The PDK used here is IHP SG13G2 with a modified .lib file: the timing, capacitance and power values were changed, while the .lef, .gds and wire RC files are unchanged. All results below are for the modified .lib, and differ from what the original PDK gives.

**src/rtl/rr_arbiter_if.sv**
```systemverilog
// Request/grant bundle between the requester ports and the round-robin arbiter.
// The master side drives requests and enable; the slave (arbiter) side returns the grant.
interface rr_arbiter_if #(
    parameter int N = 8
);
    localparam int IDX_W = (N > 1) ? $clog2(N) : 1;

    logic             enable;
    logic [N-1:0]     req;
    logic [N-1:0]     grant;
    logic [IDX_W-1:0] grant_idx;
    logic             grant_valid;

    modport master (
        output enable,
        output req,
        input  grant,
        input  grant_idx,
        input  grant_valid
    );

    modport slave (
        input  enable,
        input  req,
        output grant,
        output grant_idx,
        output grant_valid
    );
endinterface

```
**src/rtl/rr_arbiter.sv**
```systemverilog
// Round-robin arbiter with transaction hold, direct hand-off and MAX_HOLD pre-emption.
// All outputs are registered; grant follows the sampled req by one cycle.
module rr_arbiter #(
    parameter int N        = 8,
    parameter int MAX_HOLD = 16
) (
    input  logic         clk,
    input  logic         rst_n,
    rr_arbiter_if.slave  bus
);
    localparam int          IDX_W  = (N > 1) ? $clog2(N) : 1;
    localparam int          HOLD_W = (MAX_HOLD > 1) ? $clog2(MAX_HOLD) : 1;
    localparam int unsigned NU     = N;

    typedef enum logic {
        IDLE = 1'b0,
        BUSY = 1'b1
    } state_t;

    state_t            state_q, state_d;
    logic [N-1:0]      grant_q, grant_d;
    logic [IDX_W-1:0]  idx_q, idx_d;
    logic              valid_q, valid_d;
    logic [IDX_W-1:0]  ptr_q, ptr_d;
    logic [HOLD_W-1:0] hold_q, hold_d;

    logic [N-1:0]      cand;
    logic              cand_any;
    logic [IDX_W-1:0]  pick_idx;
    logic              owner_req;
    logic              hold_max;

    // The owner is masked out of the candidates, so in BUSY cand_any means "someone else waits"
    always_comb begin
        cand      = (state_q == BUSY) ? (bus.req & ~grant_q) : bus.req;
        cand_any  = |cand;
        owner_req = |(bus.req & grant_q);
        hold_max  = (hold_q == HOLD_W'(MAX_HOLD - 1));
    end

    always_comb begin
        int unsigned j;
        logic        found;
        found    = 1'b0;
        pick_idx = '0;
        for (int unsigned k = 0; k < NU; k++) begin
            j = 32'(ptr_q) + k;
            if (j >= NU) j = j - NU;
            if (!found && cand[IDX_W'(j)]) begin
                found    = 1'b1;
                pick_idx = IDX_W'(j);
            end
        end
    end

    always_comb begin
        state_d = state_q;
        grant_d = grant_q;
        idx_d   = idx_q;
        ptr_d   = ptr_q;
        hold_d  = hold_q;

        unique case (state_q)
            IDLE: begin
                grant_d = '0;
                if (bus.enable && cand_any) begin
                    state_d = BUSY;
                    grant_d = '0;
                    grant_d[pick_idx] = 1'b1;
                    idx_d   = pick_idx;
                    ptr_d   = (pick_idx == IDX_W'(N - 1)) ? '0 : pick_idx + 1'b1;
                    hold_d  = '0;
                end
            end
            BUSY: begin
                if ((!owner_req || hold_max) && bus.enable && cand_any) begin
                    grant_d = '0;
                    grant_d[pick_idx] = 1'b1;
                    idx_d   = pick_idx;
                    ptr_d   = (pick_idx == IDX_W'(N - 1)) ? '0 : pick_idx + 1'b1;
                    hold_d  = '0;
                end else if (!owner_req) begin
                    state_d = IDLE;
                    grant_d = '0;
                    hold_d  = '0;
                end else if (!hold_max) begin
                    hold_d = hold_q + 1'b1;
                end
            end
            default: begin
                state_d = IDLE;
                grant_d = '0;
            end
        endcase

        valid_d = (state_d == BUSY);
    end

    always_ff @(posedge clk or negedge rst_n) begin
        if (!rst_n) begin
            state_q <= IDLE;
            grant_q <= '0;
            idx_q   <= '0;
            valid_q <= 1'b0;
            ptr_q   <= '0;
            hold_q  <= '0;
        end else begin
            state_q <= state_d;
            grant_q <= grant_d;
            idx_q   <= idx_d;
            valid_q <= valid_d;
            ptr_q   <= ptr_d;
            hold_q  <= hold_d;
        end
    end

    assign bus.grant       = grant_q;
    assign bus.grant_idx   = idx_q;
    assign bus.grant_valid = valid_q;
endmodule

```
**src/flat_wrapper.sv**
```systemverilog
// flat-port wrapper written by rule: the top's interface ports become plain ports
module rr_arbiter_flat 
#(
    parameter int N        = 8,
    parameter int MAX_HOLD = 16
)
  (clk, rst_n, bus_enable, bus_req, bus_grant, bus_grant_idx, bus_grant_valid);
  rr_arbiter_if #(.N(N)) bus_i ();
  input  logic clk;
  input  logic rst_n;
  input wire logic [$bits(bus_i.enable)-1:0] bus_enable;
  input wire logic [$bits(bus_i.req)-1:0] bus_req;
  output wire logic [$bits(bus_i.grant)-1:0] bus_grant;
  output wire logic [$bits(bus_i.grant_idx)-1:0] bus_grant_idx;
  output wire logic [$bits(bus_i.grant_valid)-1:0] bus_grant_valid;
  assign bus_i.enable = bus_enable;
  assign bus_i.req = bus_req;
  assign bus_grant = bus_i.grant;
  assign bus_grant_idx = bus_i.grant_idx;
  assign bus_grant_valid = bus_i.grant_valid;
  rr_arbiter #(.N(N), .MAX_HOLD(MAX_HOLD)) u_core (.clk(clk), .rst_n(rst_n), .bus(bus_i));
endmodule
```
**config.mk**
```make
export PLATFORM = ihp-sg13g2
export DESIGN_NAME = rr_arbiter_flat
export DESIGN_NICKNAME = d
export VERILOG_FILES = /design/src/rtl/rr_arbiter_if.sv /design/src/rtl/rr_arbiter.sv /design/src/flat_wrapper.sv
export SDC_FILE = /design/constraint.sdc
export NUM_CORES = 1
export LEC_CHECK = 0
export BUFFER_PORTS_ARGS = -buffer_cell sg13g2_buf_4
export CAP_MARGIN = 15
export CORE_ASPECT_RATIO = 2
export CORE_UTILIZATION = 40
export CTS_CLUSTER_SIZE = 8
export DETAILED_ROUTE_END_ITERATION = 7
export LIB_FILES = /design/modified/sg13g2_stdcell_typ_1p20V_25C.lib
export PLACE_DENSITY_LB_ADDON = 0.08
export SLEW_MARGIN = 20
export SYNTH_ARGS = -nofsm -noshare
export SYNTH_HDL_FRONTEND = slang
export SYNTH_SLANG_ARGS = --single-unit
export TNS_END_PERCENT = 10
```
**constraint.sdc**
```tcl
create_clock -name clk -period 1.79 [get_ports clk]
set_input_delay 0.179 -clock clk [delete_from_list [all_inputs] [get_ports clk]]
set_output_delay 0.179 -clock clk [all_outputs]
set_load 0.01 [all_outputs]
```
**ihp-sg13g2_excerpts/config.mk**
```make
# Excerpt of ihp-sg13g2/config.mk
# The design's config.mk overrides what is set with ?=.
export DONT_USE_CELLS += \
sg13g2_lgcp_1 \
sg13g2_sighold \
sg13g2_slgcp_1 \
sg13g2_dfrbp_2
export MIN_ROUTING_LAYER    ?= Metal2
export MAX_ROUTING_LAYER    ?= Metal5
```
**ihp-sg13g2_excerpts/tech.lef**
```lef
# Excerpt of ihp-sg13g2/lef/sg13g2_tech.lef
LAYER Metal1
  TYPE ROUTING ;
  DIRECTION HORIZONTAL ;
  PITCH 0.42 ;
  WIDTH 0.16 ;
END Metal1
LAYER Metal2
  TYPE ROUTING ;
  DIRECTION VERTICAL ;
  PITCH 0.48 ;
  WIDTH 0.20 ;
END Metal2
LAYER Metal3
  TYPE ROUTING ;
  DIRECTION HORIZONTAL ;
  PITCH 0.42 ;
  WIDTH 0.20 ;
END Metal3
LAYER Metal4
  TYPE ROUTING ;
  DIRECTION VERTICAL ;
  PITCH 0.48 ;
  WIDTH 0.20 ;
END Metal4
LAYER Metal5
  TYPE ROUTING ;
  DIRECTION HORIZONTAL ;
  PITCH 0.42 ;
  WIDTH 0.20 ;
END Metal5
# Excerpt of ihp-sg13g2/lef/sg13g2_stdcell.lef
SITE CoreSite
  CLASS CORE ;
  SIZE 0.48 BY 3.78 ;
END CoreSite
```
**ihp-sg13g2_excerpts/setRC.tcl**
```tcl
# Excerpt of ihp-sg13g2/setRC.tcl
# kohm/um and pF/um, for estimates until the routed wires are extracted.
set_layer_rc -layer Metal2 -resistance 2.53519E-03 -capacitance 1.69121E-04
set_layer_rc -layer Metal3 -resistance 1.54329E-03 -capacitance 1.82832E-04
set_layer_rc -layer Metal4 -resistance 6.31424E-04 -capacitance 1.66454E-04
set_layer_rc -layer Metal5 -resistance 6.84051E-04 -capacitance 8.57431E-05
set_wire_rc -signal -resistance 2.07259E-03 -capacitance 1.73072E-04
set_wire_rc -clock -resistance 2.48603E-03 -capacitance 1.44812E-04
```
**ihp-sg13g2_excerpts/modified/cells.lib**
```liberty
/* modified .lib (not the original values) */
/* Excerpt of the modified library that the flow read. It holds, for a selection of cell families,
   the type with the most instances after synthesis of run 1. It also covers part of the worst setup
   path after synthesis of run 1. Some of that path's arcs have their delay table, with only the
   index points near the path's slews and loads. Of an arc's conditions, only those that set its
   delay on the path are kept. The other tables are samples, cut to their first index points.
   Everything else is left out. */
/* /design/modified/sg13g2_stdcell_typ_1p20V_25C.lib (modified) */
library (sg13g2_stdcell_typ_1p20V_25C) {
  delay_model : table_lookup;
  capacitive_load_unit (1,pf);
  leakage_power_unit : "1pW";
  time_unit : "1ns";
  voltage_unit : "1V";
  nom_voltage : 1.2;
  power_lut_template (POWER_7x7ds1) {
    variable_1 : input_transition_time;
    variable_2 : total_output_net_capacitance;
  }
  lu_table_template (TIMING_DELAY_7x7ds1) {
    variable_1 : input_net_transition;
    variable_2 : total_output_net_capacitance;
  }
  power_lut_template (passive_POWER_7x1ds1) {
    variable_1 : input_transition_time;
  }
  cell (sg13g2_a22oi_1) {
    area : 10.8486;
    cell_leakage_power : 156.917;
    pin (Y) {
      direction : "output";
      function : "!((A1*A2)+(B1*B2))";
      max_capacitance : 0.3;
      timing () {
        related_pin : "B1";
        timing_sense : negative_unate;
        timing_type : combinational;
        when : "(A1 * !A2)";
        cell_rise (TIMING_DELAY_7x7ds1) {
          index_1 ("0.0186, 0.0966");
          index_2 ("0.001, 0.0234");
          values ( \
            "0.0478902, 0.158999", \
            "0.0735786, 0.189191" \
          );
        }
      }
    }
    pin (A1) {
      direction : "input";
      capacitance : 0.00403469;
      rise_capacitance : 0.00400474;
      fall_capacitance : 0.00406465;
    }
    pin (A2) {
      direction : "input";
      capacitance : 0.0040244;
      rise_capacitance : 0.00409118;
      fall_capacitance : 0.00395763;
    }
    pin (B1) {
      direction : "input";
      capacitance : 0.00394923;
      rise_capacitance : 0.00412757;
      fall_capacitance : 0.00377091;
    }
    pin (B2) {
      direction : "input";
      capacitance : 0.00392001;
      rise_capacitance : 0.00400243;
      fall_capacitance : 0.0038376;
    }
  }
  cell (sg13g2_and2_1) {
    area : 9.072;
    cell_leakage_power : 156.875;
    pin (X) {
      direction : "output";
      function : "(A*B)";
      max_capacitance : 0.3;
    }
    pin (A) {
      direction : "input";
      capacitance : 0.00264426;
      rise_capacitance : 0.00264614;
      fall_capacitance : 0.00264237;
    }
    pin (B) {
      direction : "input";
      capacitance : 0.00263756;
      rise_capacitance : 0.00269308;
      fall_capacitance : 0.00258205;
    }
  }
  cell (sg13g2_and3_1) {
    area : 12.7008;
    pin (X) {
      direction : "output";
      function : "(A*B*C)";
      max_capacitance : 0.3;
      timing () {
        related_pin : "B";
        timing_sense : positive_unate;
        timing_type : combinational;
        cell_rise (TIMING_DELAY_7x7ds1) {
          index_1 ("0.0186, 0.0966");
          index_2 ("0.001, 0.0234");
          values ( \
            "0.0842391, 0.148386", \
            "0.110314, 0.175074" \
          );
        }
      }
    }
    pin (A) {
      direction : "input";
      capacitance : 0.00263715;
      rise_capacitance : 0.00262974;
      fall_capacitance : 0.00264454;
    }
    pin (B) {
      direction : "input";
      capacitance : 0.00261499;
      rise_capacitance : 0.00265879;
      fall_capacitance : 0.00257118;
    }
    pin (C) {
      direction : "input";
      capacitance : 0.00262338;
      rise_capacitance : 0.00267967;
      fall_capacitance : 0.00256708;
    }
  }
  cell (sg13g2_buf_1) {
    area : 7.2576;
    cell_leakage_power : 175.404;
    pin (X) {
      direction : "output";
      function : "A";
      max_capacitance : 0.3;
    }
    pin (A) {
      direction : "input";
      capacitance : 0.00224076;
      rise_capacitance : 0.0022698;
      fall_capacitance : 0.00221171;
    }
  }
  cell (sg13g2_buf_4) {
    area : 14.5152;
    pin (X) {
      direction : "output";
      function : "A";
      max_capacitance : 1.2;
      timing () {
        related_pin : "A";
        timing_sense : positive_unate;
        timing_type : combinational;
        cell_rise (TIMING_DELAY_7x7ds1) {
          index_1 ("0.0186, 0.0966");
          index_2 ("0.001, 0.0936");
          values ( \
            "0.0552729, 0.114248", \
            "0.0877984, 0.147696" \
          );
        }
      }
    }
    pin (A) {
      direction : "input";
      capacitance : 0.00366513;
      rise_capacitance : 0.00382061;
      fall_capacitance : 0.00350966;
    }
  }
  cell (sg13g2_dfrbpq_1) {
    area : 48.9888;
    cell_leakage_power : 500.306;
    pin (Q) {
      direction : "output";
      function : "IQ";
      max_capacitance : 0.3;
      timing () {
        related_pin : "CLK";
        timing_sense : non_unate;
        timing_type : rising_edge;
        cell_rise (TIMING_DELAY_7x7ds1) {
          index_1 ("0.0186, 0.0966, 0.174");
          index_2 ("0.0234, 0.039");
          values ( \
            "0.1994, 0.238385", \
            "0.233732, 0.272821", \
            "0.256725, 0.295804" \
          );
        }
      }
    }
    pin (CLK) {
      direction : "input";
      capacitance : 0.00354519;
      rise_capacitance : 0.00380077;
      fall_capacitance : 0.00324701;
      internal_power () {
        rise_power (passive_POWER_7x1ds1) {
          index_1 ("0.0186, 0.0966, 0.174");
          values ( \
            "0.00850604, 0.00820859, 0.00822891" \
          );
        }
      }
    }
    pin (D) {
      direction : "input";
      capacitance : 0.00181711;
      rise_capacitance : 0.0018042;
      fall_capacitance : 0.00183004;
    }
    pin (RESET_B) {
      direction : "input";
      capacitance : 0.00651092;
      rise_capacitance : 0.00652364;
      fall_capacitance : 0.00650033;
    }
    ff (IQ,IQN) {
      clear : "RESET_B'";
      clocked_on : "CLK";
      next_state : "D";
    }
  }
  cell (sg13g2_inv_1) {
    area : 5.4432;
    cell_leakage_power : 108.996;
    pin (Y) {
      direction : "output";
      function : "!(A)";
      max_capacitance : 0.3;
      timing () {
        related_pin : "A";
        timing_sense : negative_unate;
        timing_type : combinational;
        cell_rise (TIMING_DELAY_7x7ds1) {
          index_1 ("0.0186, 0.0966, 0.174");
          index_2 ("0.001, 0.0234");
          values ( \
            "0.0166574, 0.0687665", \
            "0.0322651, 0.103177", \
            "0.040062, 0.130434" \
          );
        }
      }
    }
    pin (A) {
      direction : "input";
      capacitance : 0.00324022;
      rise_capacitance : 0.0032987;
      fall_capacitance : 0.00318175;
    }
  }
  cell (sg13g2_mux2_1) {
    area : 18.144;
    cell_leakage_power : 273.436;
    pin (X) {
      direction : "output";
      function : "(!S*A0)+(S*A1)";
      max_capacitance : 0.3;
      timing () {
        related_pin : "S";
        timing_sense : negative_unate;
        timing_type : combinational;
        when : "(A0 * !A1)";
        cell_fall (TIMING_DELAY_7x7ds1) {
          index_1 ("0.174, 0.3294, 0.6408");
          index_2 ("0.001, 0.0234");
          values ( \
            "0.212593, 0.285068", \
            "0.24616, 0.318739", \
            "0.295259, 0.367864" \
          );
        }
      }
      internal_power () {
        related_pin : "S";
        rise_power (POWER_7x7ds1) {
          index_1 ("0.0186, 0.0966, 0.174");
          index_2 ("0.001, 0.0234");
          values ( \
            "0.00726142, 0.0075659", \
            "0.00718834, 0.00747738", \
            "0.00716338, 0.00739578" \
          );
        }
      }
    }
    pin (A0) {
      direction : "input";
      capacitance : 0.00425424;
      rise_capacitance : 0.00431921;
      fall_capacitance : 0.00418926;
    }
    pin (A1) {
      direction : "input";
      capacitance : 0.00441345;
      rise_capacitance : 0.00447816;
      fall_capacitance : 0.00434875;
    }
    pin (S) {
      direction : "input";
      capacitance : 0.00772697;
      rise_capacitance : 0.00779778;
      fall_capacitance : 0.00765617;
    }
  }
  cell (sg13g2_nand2_1) {
    area : 7.2576;
    cell_leakage_power : 103.994;
    pin (Y) {
      direction : "output";
      function : "!(A*B)";
      max_capacitance : 0.3;
      timing () {
        related_pin : "A";
        timing_sense : negative_unate;
        timing_type : combinational;
        cell_rise (TIMING_DELAY_7x7ds1) {
          index_1 ("0.0186, 0.0966");
          index_2 ("0.001, 0.0234");
          values ( \
            "0.0168113, 0.0642766", \
            "0.0323421, 0.0958396" \
          );
        }
      }
      internal_power () {
        related_pin : "B";
        rise_power (POWER_7x7ds1) {
          index_1 ("0.0186, 0.0966, 0.174");
          index_2 ("0.001, 0.0234, 0.039");
          values ( \
            "0.00187979, 0.00202197, 0.00199818", \
            "0.00173278, 0.00189078, 0.00189579", \
            "0.00184489, 0.00183136, 0.00186712" \
          );
        }
      }
    }
    pin (A) {
      direction : "input";
      capacitance : 0.00412688;
      rise_capacitance : 0.00418653;
      fall_capacitance : 0.00406723;
    }
    pin (B) {
      direction : "input";
      capacitance : 0.00425871;
      rise_capacitance : 0.00442732;
      fall_capacitance : 0.00409009;
    }
  }
  cell (sg13g2_nor2_1) {
    area : 7.2576;
    cell_leakage_power : 128.531;
    pin (Y) {
      direction : "output";
      function : "!(A+B)";
      max_capacitance : 0.3;
    }
    pin (A) {
      direction : "input";
      capacitance : 0.0040441;
      rise_capacitance : 0.0040062;
      fall_capacitance : 0.00408201;
    }
    pin (B) {
      direction : "input";
      capacitance : 0.00388235;
      rise_capacitance : 0.00398038;
      fall_capacitance : 0.0037843;
    }
  }
  cell (sg13g2_nor3_1) {
    area : 9.072;
    pin (Y) {
      direction : "output";
      function : "!(A+B+C)";
      max_capacitance : 0.3;
      timing () {
        related_pin : "B";
        timing_sense : negative_unate;
        timing_type : combinational;
        cell_rise (TIMING_DELAY_7x7ds1) {
          index_1 ("0.0186, 0.0966, 0.174");
          index_2 ("0.001, 0.0234");
          values ( \
            "0.0577763, 0.218834", \
            "0.0781511, 0.242104", \
            "0.0910626, 0.263358" \
          );
        }
      }
    }
    pin (A) {
      direction : "input";
      capacitance : 0.0040046;
      rise_capacitance : 0.00395027;
      fall_capacitance : 0.00405892;
    }
    pin (B) {
      direction : "input";
      capacitance : 0.00401961;
      rise_capacitance : 0.00400682;
      fall_capacitance : 0.0040324;
    }
    pin (C) {
      direction : "input";
      capacitance : 0.00385535;
      rise_capacitance : 0.00395832;
      fall_capacitance : 0.00375238;
    }
  }
  cell (sg13g2_o21ai_1) {
    area : 9.072;
    cell_leakage_power : 144.37;
    pin (Y) {
      direction : "output";
      function : "!((A1+A2)*B1)";
      max_capacitance : 0.3;
      timing () {
        related_pin : "A1";
        timing_sense : negative_unate;
        timing_type : combinational;
        cell_rise (TIMING_DELAY_7x7ds1) {
          index_1 ("0.0186, 0.0966, 0.174");
          index_2 ("0.001, 0.0234");
          values ( \
            "0.0748625, 0.250462", \
            "0.10679, 0.286756", \
            "0.12755, 0.317817" \
          );
        }
      }
    }
    pin (A1) {
      direction : "input";
      capacitance : 0.00340527;
      rise_capacitance : 0.00349882;
      fall_capacitance : 0.00331171;
    }
    pin (A2) {
      direction : "input";
      capacitance : 0.00337401;
      rise_capacitance : 0.00356282;
      fall_capacitance : 0.0031852;
    }
    pin (B1) {
      direction : "input";
      capacitance : 0.00324173;
      rise_capacitance : 0.00333262;
      fall_capacitance : 0.00315084;
    }
  }
  cell (sg13g2_or2_1) {
    area : 9.072;
    cell_leakage_power : 130.98;
    pin (X) {
      direction : "output";
      function : "(A+B)";
      max_capacitance : 0.3;
      timing () {
        related_pin : "A";
        timing_sense : positive_unate;
        timing_type : combinational;
        cell_rise (TIMING_DELAY_7x7ds1) {
          index_1 ("0.0186, 0.0966, 0.174");
          index_2 ("0.001, 0.0234");
          values ( \
            "0.0428387, 0.0929792", \
            "0.0710831, 0.121621", \
            "0.0892977, 0.140497" \
          );
        }
      }
    }
    pin (A) {
      direction : "input";
      capacitance : 0.00254281;
      rise_capacitance : 0.00253308;
      fall_capacitance : 0.00255254;
    }
    pin (B) {
      direction : "input";
      capacitance : 0.00236603;
      rise_capacitance : 0.00241943;
      fall_capacitance : 0.00231263;
    }
  }
  cell (sg13g2_xnor2_1) {
    area : 14.5152;
    cell_leakage_power : 247.354;
    pin (Y) {
      direction : "output";
      function : "!(A^B)";
      max_capacitance : 0.3;
      timing () {
        related_pin : "A";
        timing_sense : non_unate;
        timing_type : combinational;
        cell_rise (TIMING_DELAY_7x7ds1) {
          index_1 ("0.0186, 0.0966");
          index_2 ("0.0234, 0.039, 0.0648");
          values ( \
            "0.214377, 0.317799, 0.488879", \
            "0.25137, 0.355211, 0.526398" \
          );
        }
      }
    }
    pin (A) {
      direction : "input";
      capacitance : 0.00871377;
      rise_capacitance : 0.00876522;
      fall_capacitance : 0.00866233;
    }
    pin (B) {
      direction : "input";
      capacitance : 0.00788688;
      rise_capacitance : 0.0079199;
      fall_capacitance : 0.00785387;
    }
  }
}
```
The following results are with the modified .lib, not the original.
# Use of the excerpt's cells after synthesis of run 1
# cell count area_um2
set synth_cell_usage {}
lappend synth_cell_usage {nand2_1 42 304.8}
lappend synth_cell_usage {a22oi_1 23 249.5}
lappend synth_cell_usage {nor2_1 23 166.9}
lappend synth_cell_usage {o21ai_1 20 181.4}
lappend synth_cell_usage {dfrbpq_1 19 930.8}
lappend synth_cell_usage {mux2_1 19 344.7}
lappend synth_cell_usage {inv_1 15 81.6}
lappend synth_cell_usage {buf_1 10 72.6}
lappend synth_cell_usage {and2_1 7 63.5}
lappend synth_cell_usage {nor3_1 6 54.4}
lappend synth_cell_usage {buf_4 4 58.1}
lappend synth_cell_usage {xnor2_1 4 58.1}
lappend synth_cell_usage {or2_1 3 27.2}
lappend synth_cell_usage {and3_1 1 12.7}
lappend synth_cell_usage {{other types (17)} 77 1039.7}
lappend synth_cell_usage {{all cells} 273 3646.1}

# Worst setup path after synthesis of run 1, arc by arc
# OpenSTA, ideal clock, no wires.
dict set report synth_path_start {
  path_kind {reg2reg}
  launch_clk_at_ns 0.0000
}
# cell arc edge_in_out input_transition_ns load_cap_pF cell_delay_ns t_out_ns
set synth_arcs {}
lappend synth_arcs {dfrbpq_1 {CLK -> Q} {rise -> rise} 0.0000 0.0250 0.1951 0.1951}
lappend synth_arcs {buf_16 {A -> X} {rise -> rise} 0.0984 0.0657 0.0836 0.2788}
lappend synth_arcs {buf_8 {A -> X} {rise -> rise} 0.0262 0.0547 0.0628 0.3416}
lappend synth_arcs {xnor2_1 {A -> Y} {rise -> rise} 0.0317 0.0236 0.2216 0.5632}
lappend synth_arcs {mux2_1 {S -> X} {rise -> fall} 0.2554 0.0084 0.2541 0.8173}
lappend synth_arcs {mux2_1 {A0 -> X} {fall -> fall} 0.0569 0.0213 0.1986 1.0159}
lappend synth_arcs {nor3_1 {B -> Y} {fall -> rise} 0.0954 0.0080 0.1288 1.1446}
lappend synth_arcs {nor2_1 {B -> Y} {rise -> fall} 0.1158 0.0038 0.0455 1.1902}
lappend synth_arcs {a22oi_1 {B1 -> Y} {fall -> rise} 0.0472 0.0036 0.0706 1.2607}
lappend synth_arcs {a21o_2 {B1 -> X} {rise -> rise} 0.0626 0.0117 0.0788 1.3395}
lappend synth_arcs {buf_4 {A -> X} {rise -> rise} 0.0354 0.0390 0.0866 1.4260}
lappend synth_arcs {and3_1 {B -> X} {rise -> rise} 0.0434 0.0035 0.0997 1.5258}
lappend synth_arcs {a21o_1 {B1 -> X} {rise -> rise} 0.0303 0.0018 0.0507 1.5765}
dict set report synth_path_end {
  t_arrival_ns 1.5765
  t_required_ns 1.6848
  path_slack_ns 0.1082
}

The following results are with the modified .lib, not the original.
==> Implementation_results.wiki, run 1 <==
{| class="wikitable"
! Metric !! Value
|-
| Global-route congestion overflow total || 0
|-
| Mean instance size in the synthesized netlist || about 13 um^2
|-
| Worst Path Buf+Inv || 2
|-
| Global-route wire length before repair || 14.15 mm
|-
| Number of gates on the worst path with buffers counted || 12
|-
| Height of the chip || about 170 um
|-
| Fin. max-slew vios || 0
|-
| Class of the most critical setup path || reg2reg
|-
| Final number of hold-violating endpoints || 0
|-
| Core Rows || 35
|-
| I/O pin cnt || 23
|-
| Clock slew at the register clock pins of the worst setup and hold paths || roughly 0.040 ns
|-
| Yosys warns || 1
|-
| Kind of capture point of the worst setup path || flip-flop
|-
| Required time worst endpoint || about 1.8 ns
|-
| Vias per cell || ~6.3
|-
| Worst setup slack after placement || -0.03054 ns
|-
| DRC Markers || 0
|-
| Synth unique cells || 31
|-
| Most used cell, CP || sg13g2_mux2_2
|-
| Crit path setup slack, layout || roughly 0.07 ns
|-
| Syn-to-layout area delta || 23.13%
|-
| Die boundary width || between 100 and 150 um
|-
| Count of mapped cells out of synthesis || between 200 and 300
|-
| Starting density of the core || 0.4102
|-
| Latest clock arrival within the worst-skew pair || between 0.1 and 0.15 ns
|-
| Final Wtd Congestion || around 0.53
|-
| Total length of routed Metal4 wires || between 700 and 800 um
|-
| Number of synthesized register bits || 19
|-
| Compound-cell area share of the yosys netlist || 0.1998
|-
| Number of antenna violations at the first check in global routing || 0
|-
| Mapped Nets || between 200 and 300
|-
| WL final || approximately 9 mm
|-
| Initial detailed-routing violation count || 202
|-
| Fin Clk Skew || ~0.0046 ns
|-
| Largest delay share family, worst path || multiplexers
|-
| Total number of vias || between 2000 and 2500
|-
| Transition at the pin with the smallest max-transition slack || just over 0.3 ns
|-
| Class of the worst hold path || in2async
|-
| Clock buffers created by TritonCTS || 5
|-
| Fin Setup TNS || 0 ns
|-
| Vias in the first global route || 2147
|-
| Maximum clock insertion buffer count || 2
|-
| Final HPWL DP || approximately 7.5 mm
|-
| Data arrival time of the critical path || ~1.8 ns
|-
| Final layout net count || roughly 370
|-
| Final core utilization || 0.5051
|-
| Ant diodes || 0
|-
| Main combinational cell family by area after synthesis || simple AND/OR/NAND/NOR gates
|-
| Total clock sinks || 19
|-
| Max-Slew Margin vs Limit || 0.8786
|-
| H-tree Lvls || 2
|-
| Wire length per cell || 25.30 um
|-
| Outcome || finished clean
|-
| Initial DRT Pass Iterations || 4
|-
| Crit Path Max Fanout || 6
|-
| Clock period minus worst slack || 1.718 ns
|-
| Sequential element share of the synthesized area || 0.2553
|-
| Fmax || around 580 MHz
|-
| Die footprint || between 15000 and 20000 um^2
|-
| Slowest cell on the critical path || sg13g2_mux2_2
|-
| Number of port buffers || 22
|-
| Crit share post-route || 0.9597
|-
| Routed length on Metal2 || between 5 and 6 mm
|-
| Setup crit start kind || flip-flop
|-
| CTS tree || done
|-
| Stage delay of the slowest cell on the critical path || around 0.21 ns
|-
| Placeable Area || 8891 um^2
|-
| Total length of routed Metal3 wires || 2.895 mm
|-
| Critical path cell sequence || buf_2 -> mux2_1 -> a22oi_1 -> mux2_2 -> mux2_2 -> nor4_2 -> nand2_1 -> nand4_1 -> and2_2 -> buf_1 -> a21o_1 -> nand3_1
|-
| Synthesized-area fraction occupied by and/or/nand/nor cells || 0.2593
|-
| Number of failing setup endpoints in the final timing report || 0
|-
| All-layer global routing usage || 0.07467
|-
| Post-Synthesis Cell Area || between 3000 and 4000 um^2
|-
| Max Cap Viol || 0
|-
| Multiplexer fraction of the synthesized cell area || 0.1737
|-
| Post-synthesis share of cell area spent on xor and xnor gates || 0.01991
|-
| Cell count of the worst reg-to-reg path || 12
|-
| Root buffer selected by CTS || sg13g2_buf_4
|-
| Pin count of the biggest net entering global routing || 9
|-
| Tapcells || 0
|-
| Layout cell share with drive strength beyond 1 || 0.1742
|-
| Number of max-fanout violations in the final report || 0
|-
| Antenna Nets Post-Route || 0
|}
-- flip-flops by register name, indices dropped and copies added, names as in the netlist --
| name | count |
|---|---|
| u_core.bus.grant | 8 |
| u_core.bus.grant_idx | 3 |
| u_core.hold_q | 4 |
| u_core.ptr_q | 3 |
| u_core.state_q | 1 |
-- final cells by class --
type	count	area, um^2
clock buffers	6	87.09
fillers	561	4400
inverters	15	81.65
multi-input cells	217	2402
flip-flops and latches	19	932.6
repair buffers	99	987.0
-- kinds of logic after synthesis --
family / Yosys count
buffers and inverters: 37
muxes: 28
and+or+nand+nor: 114
xor gates and xnor gates: 5
DFF: 19
AOI/OAI and AO/OA: 70
-- layout by cell type, fill, tap and decap left out, types with 4 or more instances in the layout --
cell type and n:
sg13g2_xnor2_1 4, sg13g2_buf_1 56, sg13g2_mux4_1 6, sg13g2_mux2_1 17, sg13g2_nor3_1 5, sg13g2_dfrbpq_1 18, sg13g2_a21o_1 7, sg13g2_nor2_1 22
sg13g2_buf_2 13, sg13g2_mux2_2 5, sg13g2_buf_4 33, sg13g2_nand2_1 41, sg13g2_nor2b_1 5, sg13g2_a21oi_1 15, sg13g2_a22oi_1 23, sg13g2_and2_1 6
sg13g2_nand3_1 7, sg13g2_o21ai_1 20, sg13g2_nand4_1 4, sg13g2_a221oi_1 4, sg13g2_inv_1 15, sg13g2_nand2b_1 13
-- synthesized netlist by cell type --
cell	instances	area (um^2)
sg13g2_a22oi_1	23	249.5
sg13g2_nor2_1	23	166.9
sg13g2_or2_1	3	27.22
sg13g2_buf_8	1	23.59
sg13g2_buf_2	6	54.43
sg13g2_nand4_1	4	43.55
sg13g2_or3_1	1	12.70
sg13g2_xnor2_1	4	58.06
sg13g2_a21o_2	1	14.52
sg13g2_mux2_1	19	344.7
sg13g2_nand3_1	7	63.50
sg13g2_and2_1	7	63.50
sg13g2_buf_4	4	58.06
sg13g2_inv_1	15	81.65
sg13g2_buf_16	1	45.36
sg13g2_buf_1	10	72.58
sg13g2_a221oi_1	4	58.06
sg13g2_xor2_1	1	14.52
sg13g2_a21oi_1	15	136.1
sg13g2_nor4_2	1	21.77
sg13g2_nand2_1	42	304.8
sg13g2_nor3_1	6	54.43
sg13g2_nor4_1	1	10.89
sg13g2_dfrbpq_1	19	930.8
sg13g2_nor2b_1	5	45.36
sg13g2_a21o_1	7	88.91
sg13g2_and3_1	1	12.70
sg13g2_o21ai_1	20	181.4
sg13g2_mux4_1	6	228.6
sg13g2_nand2b_1	13	117.9
sg13g2_mux2_2	3	59.88
-- worst paths after layout --
kind                                                        to  slack, ns                                 from
setup / recovery                   u_core.ptr_q[2]$_DFFE_PN0P_       0.07          u_core.ptr_q[0]$_DFFE_PN0P_
hold / removal             u_core.bus.grant_idx[0]$_DFFE_PN0P_       0.21                                rst_n
setup reg to reg                   u_core.ptr_q[2]$_DFFE_PN0P_       0.07          u_core.ptr_q[0]$_DFFE_PN0P_
hold reg to reg            u_core.bus.grant_idx[2]$_DFFE_PN0P_       0.26  u_core.bus.grant_idx[2]$_DFFE_PN0P_
max in group asynchronous      u_core.bus.grant[3]$_DFFE_PN0P_       1.32                                rst_n
min in group clk           u_core.bus.grant_idx[2]$_DFFE_PN0P_       0.26  u_core.bus.grant_idx[2]$_DFFE_PN0P_
-- through the flow --
stage / instances / instance area [um^2] / hold slack, ns
final: 356 / 4491 / 0.2108
after global routing: 356 / 4491 / 0.2016
after CTS: 346 / 4373 / 0.2066
after detailed placement: 338 / 4258 / 0.2509
after global placement: 338 / 4258 / 0.2562
after floorplan: 273 / 3647 / 0.2616
-- routing by layer --
metal,track usage,up-vias,part of all wire
Metal2,0.2456,1023,0.60
Metal5,0,-,0
Metal4,0.0008537,0,0.080
Metal1,-,1153,-
Metal3,0.07756,79,0.32
-- repair_timing --
item                       CTS  global route
pin swaps                    1             7
hold buffers                 0             0
setup buffers                2            10
gates resized for setup      1            16
setup endpoints to repair    6            13
Power of run 1 is not shown: default switching activity piles up to over one toggle a cycle in this logic, so the estimate is an artifact.
==> run 2: changes to the inputs <==
--- a/config.mk
+++ b/config.mk
@@ -13,6 +13,7 @@
 export DETAILED_ROUTE_END_ITERATION = 7
 export LIB_FILES = /design/modified/sg13g2_stdcell_typ_1p20V_25C.lib
 export PLACE_DENSITY_LB_ADDON = 0.08
+export RECOVER_POWER = 100
 export SLEW_MARGIN = 20
 export SYNTH_ARGS = -nofsm -noshare
 export SYNTH_HDL_FRONTEND = slang
The following results are with the modified .lib, not the original.
==> Implementation_results.wiki, run 2 (synthesis gave the netlist of run 1 again) <==
{| class="wikitable"
! Metric !! Value
|-
| Reg-to-Reg Start || u_core.ptr_q[0]$_DFFE_PN0P_
|-
| Tapcells || 0 (unchanged)
|-
| Cell count of the worst reg-to-reg path || 12 (unchanged)
|-
| GRT Metal2 Usage || 0.2456 (unchanged)
|-
| Initial detailed-routing violation count || 178 (-12%)
|-
| All-layer global routing usage || 0.07467 (unchanged)
|-
| Kind of capture point of the worst setup path || flip-flop
|-
| Antenna Nets Post-Route || 0 (unchanged)
|-
| Fin Clk Skew || 0.004006 ns (-0.0005907 ns)
|-
| Final HPWL DP || 7.463 mm (unchanged)
|-
| DRC Markers || 0 (unchanged)
|-
| Outcome || finished clean
|-
| Leading cell type in the layout, fill and taps excluded || sg13g2_buf_1
|-
| Largest delay share family, worst path || multiplexers
|-
| Required time worst endpoint || 1.83 ns (about the same)
|-
| Reg2reg end || u_core.ptr_q[2]$_DFFE_PN0P_
|-
| Placeable Area || 8891 um^2 (unchanged)
|-
| Final number of hold-violating endpoints || 0 (unchanged)
|-
| WL final || 9.006 mm (about the same)
|-
| Clock slew at the register clock pins of the worst setup and hold paths || 0.04 ns (about the same)
|-
| Maximum clock insertion buffer count || 2 (unchanged)
|-
| Number of gates on the worst path with buffers counted || 12 (unchanged)
|-
| Number of failing setup endpoints in the final timing report || 0 (unchanged)
|-
| Vias per cell || 6.253 (-1.3%)
|-
| Global-route wire length before repair || 14.15 mm (unchanged)
|-
| Most used cell, CP || sg13g2_mux2_2
|-
| Syn-to-layout area delta || 22.69%
|-
| Vias in the first global route || 2147 (unchanged)
|-
| Hold buffer count at cts || 0 (unchanged)
|-
| Worst Path Buf+Inv || 2 (unchanged)
|-
| Class of the most critical setup path || reg2reg
|-
| Slowest cell on the critical path || sg13g2_mux2_2
|-
| Most used routing layer || Metal2
|-
| Starting density of the core || 0.4102 (unchanged)
|-
| I/O pin cnt || 23 (unchanged)
|-
| Metal4 Resource Use GR || 0.0008537 (unchanged)
|-
| Crit share post-route || 0.9601 (about the same)
|-
| Total non-filler cell area in the finished layout || 4474 um^2 (-0.36%)
|-
| Height of the chip || 170.0 um (unchanged)
|-
| Placed Instance Area || 4258 um^2 (unchanged)
|-
| Wire length per cell || 25.30 um (about the same)
|-
| Number of antenna violations at the first check in global routing || 0 (unchanged)
|-
| Total number of vias || 2226 (-1.3%)
|-
| Root buffer selected by CTS || sg13g2_buf_4
|-
| H-tree Lvls || 2 (unchanged)
|-
| Clock buffers created by TritonCTS || 5 (unchanged)
|-
| Die boundary width || 102.5 um (unchanged)
|-
| Max-Slew Margin vs Limit || 0.8784 (about the same)
|-
| Total clock sinks || 19 (unchanged)
|-
| Latest clock arrival within the worst-skew pair || 0.14 ns (about the same)
|-
| CTS tree || done
|-
| Stage delay of the slowest cell on the critical path || 0.21 ns (about the same)
|-
| Max Cap Viol || 0 (unchanged)
|-
| Core Rows || 35 (unchanged)
|-
| Flip-flop count of the largest register, all copies and words added || 8 (unchanged)
|-
| Number of port buffers || 22 (unchanged)
|-
| Final layout net count || 368 (unchanged)
|-
| Number of max-fanout violations in the final report || 0 (unchanged)
|-
| Clock period minus worst slack || 1.719 ns (+0.0007911 ns)
|-
| Die footprint || 17430 um^2 (unchanged)
|-
| Class of the worst hold path || reg2reg
|-
| Transition at the pin with the smallest max-transition slack || 0.3049 ns (+0.0006025 ns)
|-
| Commonest cells after routing, fill and taps aside || 59 x sg13g2_buf_1, 41 x sg13g2_nand2_1, 23 x sg13g2_a22oi_1, 22 x sg13g2_nor2_1, 21 x sg13g2_buf_4
|-
| Worst R2R Setup Slack || 0.07 ns (about the same)
|-
| Final Wtd Congestion || 0.5321 (unchanged)
|-
| Critical path capture point || u_core.ptr_q[2]$_DFFE_PN0P_
|-
| Data arrival time of the critical path || 1.76 ns (about the same)
|-
| Fmax || 581.9 MHz (about the same)
|-
| Setup crit start kind || flip-flop
|-
| Initial DRT Pass Iterations || 4 (unchanged)
|-
| Crit Path Max Fanout || 6 (unchanged)
|-
| GR Util Metal3 || 0.07756 (unchanged)
|-
| Layout cell share with drive strength beyond 1 || 0.1376 (-0.03652)
|-
| Ant diodes || 0 (unchanged)
|-
| Critical path cell sequence || buf_2 -> mux2_1 -> a22oi_1 -> mux2_2 -> mux2_2 -> nor4_2 -> nand2_1 -> nand4_1 -> and2_2 -> buf_1 -> a21o_1 -> nand3_1
|-
| Global-route congestion overflow total || 0 (unchanged)
|-
| Fin. max-slew vios || 0 (unchanged)
|-
| Crit path from || u_core.ptr_q[0]$_DFFE_PN0P_
|-
| Pin count of the biggest net entering global routing || 9 (unchanged)
|}
-- run 2: worst min path at each step --
stage / slack (ns) / cells after the start / from / endpoint
after detailed placement: 0.25 / 2 / u_core.bus.grant_idx[2]$_DFFE_PN0P_ / u_core.bus.grant_idx[2]$_DFFE_PN0P_
after global routing: 0.28 / 2 / u_core.bus.grant_idx[2]$_DFFE_PN0P_ / u_core.bus.grant_idx[2]$_DFFE_PN0P_
after global placement: 0.26 / 2 / u_core.bus.grant_idx[2]$_DFFE_PN0P_ / u_core.bus.grant_idx[2]$_DFFE_PN0P_
after CTS: 0.21 / 1 / rst_n / u_core.bus.grant_idx[0]$_DFFE_PN0P_
after floorplan: 0.26 / 2 / u_core.bus.grant_idx[2]$_DFFE_PN0P_ / u_core.bus.grant_idx[2]$_DFFE_PN0P_
final: 0.25 / 2 / u_core.bus.grant_idx[2]$_DFFE_PN0P_ / u_core.bus.grant_idx[2]$_DFFE_PN0P_
-- run 2: final cells by class --
type | count | area, um^2
multi-input combinational | 217 | 2402
timing repair buffer | 99 | 970.7
fill | 564 | 4416
inverter | 15 | 81.65
sequential | 19 | 932.6
clock buffer | 6 | 87.09
-- run 2: per-stage QoR --
step	util	instances	setup slack, ns	hold slack, ns	setup TNS, ns
floorplan	-	273	0.1082	0.2616	0
global placement	0.4790	338	-0.02221	0.2562	-0.02611
detailed placement	0.4790	338	-0.03054	0.2509	-0.07336
CTS	0.4918	346	0.005347	0.2066	0
global route	0.5033	356	-0.01777	0.2784	-0.04609
finish	0.5033	356	0.07135	0.2534	0
-- run 2: metal layers --
layer / vias to the layer above / share of wire / wire (um)
Metal1: 1150 / - / -
Metal5: - / 0 / 0
Metal2: 998 / 0.59 / 5323
Metal3: 78 / 0.32 / 2873
Metal4: 0 / 0.090 / 809
-- run 2: worst min-delay path: cells and delay by family (launching register included) --
family	cells	cell delay, ns
DFF	1	0.16
AOI/OAI and AO/OA	1	0.04
buffers and inverters	1	0.03
-- run 2: repair_timing --
| action | CTS | global route |
|---|---|---|
| pin swaps | 1 | 7 |
| gates cloned | 0 | 0 |
| setup endpoints to repair | 6 | 13 |
| resized for setup | 1 | 16 |
| setup buffers | 2 | 10 |
Power of run 2 is left out for the same reason.
==> run 3: changes to the inputs <==
==> constraint.sdc (replaced) <==
create_clock -name clk -period 1.79 [get_ports clk]
set_input_delay 0.358 -clock clk [delete_from_list [all_inputs] [get_ports clk]]
set_output_delay 0.358 -clock clk [all_outputs]
set_load 0.01 [all_outputs]
The following results are with the modified .lib, not the original.
==> Implementation_results.wiki, run 3 (synthesis gave the netlist of run 1 again) <==
{| class="wikitable"
! Metric !! Value
|-
| Outcome || finished clean
|-
| Uppermost layer routed || Metal4
|-
| Total length of routed Metal4 wires || 862 um (+6.6%)
|-
| Initial detailed-routing violation count || 178 (unchanged)
|-
| Clock buffers created by TritonCTS || 5 (unchanged)
|-
| Total clock sinks || 19 (unchanged)
|-
| Maximum clock insertion buffer count || 2 (unchanged)
|-
| Total length of routed Metal3 wires || 2.765 mm (-3.8%)
|-
| Critical path cell sequence || buf_8 -> mux2_1 -> a22oi_1 -> buf_1 -> mux2_2 -> mux2_2 -> nor3_1 -> a22oi_1 -> a22oi_1 -> a21o_2 -> buf_2 -> nand2_1 -> o21ai_1
|-
| Final layout net count || 367 (-0.27%)
|-
| Total non-filler cell area in the finished layout || 4473 um^2 (about the same)
|-
| Stage delay of the slowest cell on the critical path || 0.20 ns (about the same)
|-
| Die footprint || 17430 um^2 (unchanged)
|-
| Reg area || 934.4 um^2 (+0.19%)
|-
| H-tree Lvls || 2 (unchanged)
|-
| Fmax || 579.8 MHz (-0.35%)
|-
| I/O pin cnt || 23 (unchanged)
|-
| Starting density of the core || 0.4102 (unchanged)
|-
| Pin count of the biggest net entering global routing || 9 (unchanged)
|-
| Crit Path Max Fanout || 7 (+1)
|-
| Max Cap Viol || 0 (unchanged)
|-
| Unrepaired setup endpoints after global routing || true
|-
| CTS tree || done
|-
| Transition at the pin with the smallest max-transition slack || 0.2814 ns (-0.02355 ns)
|-
| Worst R2R Setup Slack || 0.07 ns (about the same)
|-
| Latest clock arrival within the worst-skew pair || 0.14 ns (about the same)
|-
| WL final || 8.922 mm (-0.93%)
|-
| Critical path capture point || u_core.bus.grant[7]$_DFFE_PN0P_
|-
| Root buffer selected by CTS || sg13g2_buf_4
|-
| All-layer global routing usage || 0.07383 (-0.0008417)
|-
| Required time worst endpoint || 1.82 ns (about the same)
|-
| Clock period minus worst slack || 1.725 ns (+0.005986 ns)
|-
| Slowest cell on the critical path || sg13g2_mux2_2
|-
| Final number of hold-violating endpoints || 0 (unchanged)
|-
| Vias per cell || 6.352 (+1.6%)
|-
| Vias in the first global route || 2146 (-0.047%)
|-
| Final Wtd Congestion || 0.5376 (+1.0%)
|-
| Global-route wire length before repair || 13.98 mm (-1.2%)
|-
| Layout cell share with drive strength beyond 1 || 0.1408 (+0.003205)
|-
| Antenna Nets Post-Route || 0 (unchanged)
|-
| Number of port buffers || 22 (unchanged)
|-
| Height of the chip || 170.0 um (unchanged)
|-
| Number of antenna violations at the first check in global routing || 0 (unchanged)
|-
| Die boundary width || 102.5 um (unchanged)
|-
| Fin Clk Skew || 0.001520 ns (-0.002486 ns)
|-
| Commonest cells after routing, fill and taps aside || 61 x sg13g2_buf_1, 41 x sg13g2_nand2_1, 27 x sg13g2_buf_4, 23 x sg13g2_a22oi_1, 23 x sg13g2_nor2_1
|-
| Multi-input logic area || 2388 um^2 (-0.60%)
|-
| Number of failing setup endpoints in the final timing report || 0 (unchanged)
|-
| Class of the worst hold path || reg2reg
|-
| DRC Markers || 0 (unchanged)
|-
| Data arrival time of the critical path || 1.75 ns (about the same)
|-
| Leading cell type in the layout, fill and taps excluded || sg13g2_buf_1
|-
| Initial DRT Pass Iterations || 4 (unchanged)
|-
| Placed Instance Area || 4322 um^2 (+1.5%)
|-
| Worst hold slack || 0.2528 ns (-0.0006310 ns)
|-
| Flip-flop count of the largest register, all copies and words added || 8 (unchanged)
|-
| Final HPWL DP || 7.424 mm (-0.52%)
|-
| Core Rows || 35 (unchanged)
|-
| Hold buffer count at cts || 0 (unchanged)
|-
| Cell count of the worst reg-to-reg path || 13 (+1)
|-
| Kind of capture point of the worst setup path || flip-flop
|-
| Fin. max-slew vios || 0 (unchanged)
|-
| Crit share post-route || 0.9635 (+0.003344)
|-
| Wire length per cell || 25.13 um (-0.65%)
|-
| Max-Slew Margin vs Limit || 0.8878 (+0.009391)
|-
| Tapcells || 0 (unchanged)
|-
| Routed length on Metal2 || 5.294 mm (-0.54%)
|-
| Global-route congestion overflow total || 0 (unchanged)
|-
| Total number of vias || 2255 (+1.3%)
|-
| Reg-to-Reg Start || u_core.ptr_q[0]$_DFFE_PN0P_
|-
| Clock slew at the register clock pins of the worst setup and hold paths || 0.03 ns (about the same)
|-
| Ant diodes || 0 (unchanged)
|-
| Class of the most critical setup path || reg2reg
|-
| Crit path from || u_core.ptr_q[0]$_DFFE_PN0P_
|-
| Number of max-fanout violations in the final report || 0 (unchanged)
|-
| Most used cell, CP || sg13g2_a22oi_1
|-
| Filler cells || 548 (-2.8%)
|-
| Placeable Area || 8891 um^2 (unchanged)
|-
| Syn-to-layout area delta || 22.64% (about the same)
|-
| Setup crit start kind || flip-flop
|-
| Reg2reg end || u_core.bus.grant[7]$_DFFE_PN0P_
|}
[run 3: cell types whose count changed in the layout (fill, tap and decap cells not counted), moves of 2 or more]
cell                  change
sg13g2_dlygate4sd2_1      -7
sg13g2_buf_8              +2
sg13g2_buf_1              +2
sg13g2_buf_2              -4
sg13g2_buf_4              +6
[run 3: area by class of cell]
type / count / share of cell area
Clock buffer: 6 / 0.01947
Inverter: 15 / 0.01826
Multi-Input combinational cell: 217 / 0.5339
Sequential cell: 19 / 0.2089
Timing Repair Buffer: 98 / 0.2195
[run 3: per-layer routing]
layer   up-vias  GRT usage
Metal5        -          0
Metal3      103    0.07880
Metal2     1004     0.2282
Metal4        0    0.01252
Metal1     1148          -
[run 3: worst min-delay path by stage]
stage,from,endpoint,depth (start not counted)
global placement,u_core.bus.grant_idx[2]$_DFFE_PN0P_,u_core.bus.grant_idx[2]$_DFFE_PN0P_,2
detailed placement,u_core.bus.grant_idx[2]$_DFFE_PN0P_,u_core.bus.grant_idx[2]$_DFFE_PN0P_,2
finish,u_core.bus.grant_idx[2]$_DFFE_PN0P_,u_core.bus.grant_idx[2]$_DFFE_PN0P_,2
CTS,u_core.bus.grant_idx[2]$_DFFE_PN0P_,u_core.bus.grant_idx[2]$_DFFE_PN0P_,2
floorplan,u_core.bus.grant_idx[2]$_DFFE_PN0P_,u_core.bus.grant_idx[2]$_DFFE_PN0P_,2
global route,u_core.bus.grant_idx[2]$_DFFE_PN0P_,u_core.bus.grant_idx[2]$_DFFE_PN0P_,2
[run 3: what timing repair did]
item,4_1_cts,5_1_grt
pin swaps,1,2
endpoints found under the setup margin,1,14
resized for setup,0,8
setup buffers,0,7
cloned,0,0
[run 3: stage by stage]
stage	TNS (ns)	setup slack (ns)	instances	util
after floorplan	0	0.09055	273	-
final	0	0.06537	355	0.5031
after detailed placement	0	0.01612	342	0.4861
after global placement	0	0.01613	342	0.4861
after global routing	-0.3238	-0.04770	355	0.5031
after CTS	0	0.001257	348	0.4959
[run 3: critical path, delay by kind of cell, from the launching register on]
| family | cells | cell delay (ns) |
|---|---|---|
| compound gates | 5 | 0.51 |
| mux | 3 | 0.49 |
| buf+inv | 3 | 0.25 |
| flops | 1 | 0.19 |
| simple gates | 2 | 0.17 |
Power of run 3 is left out for the same reason.
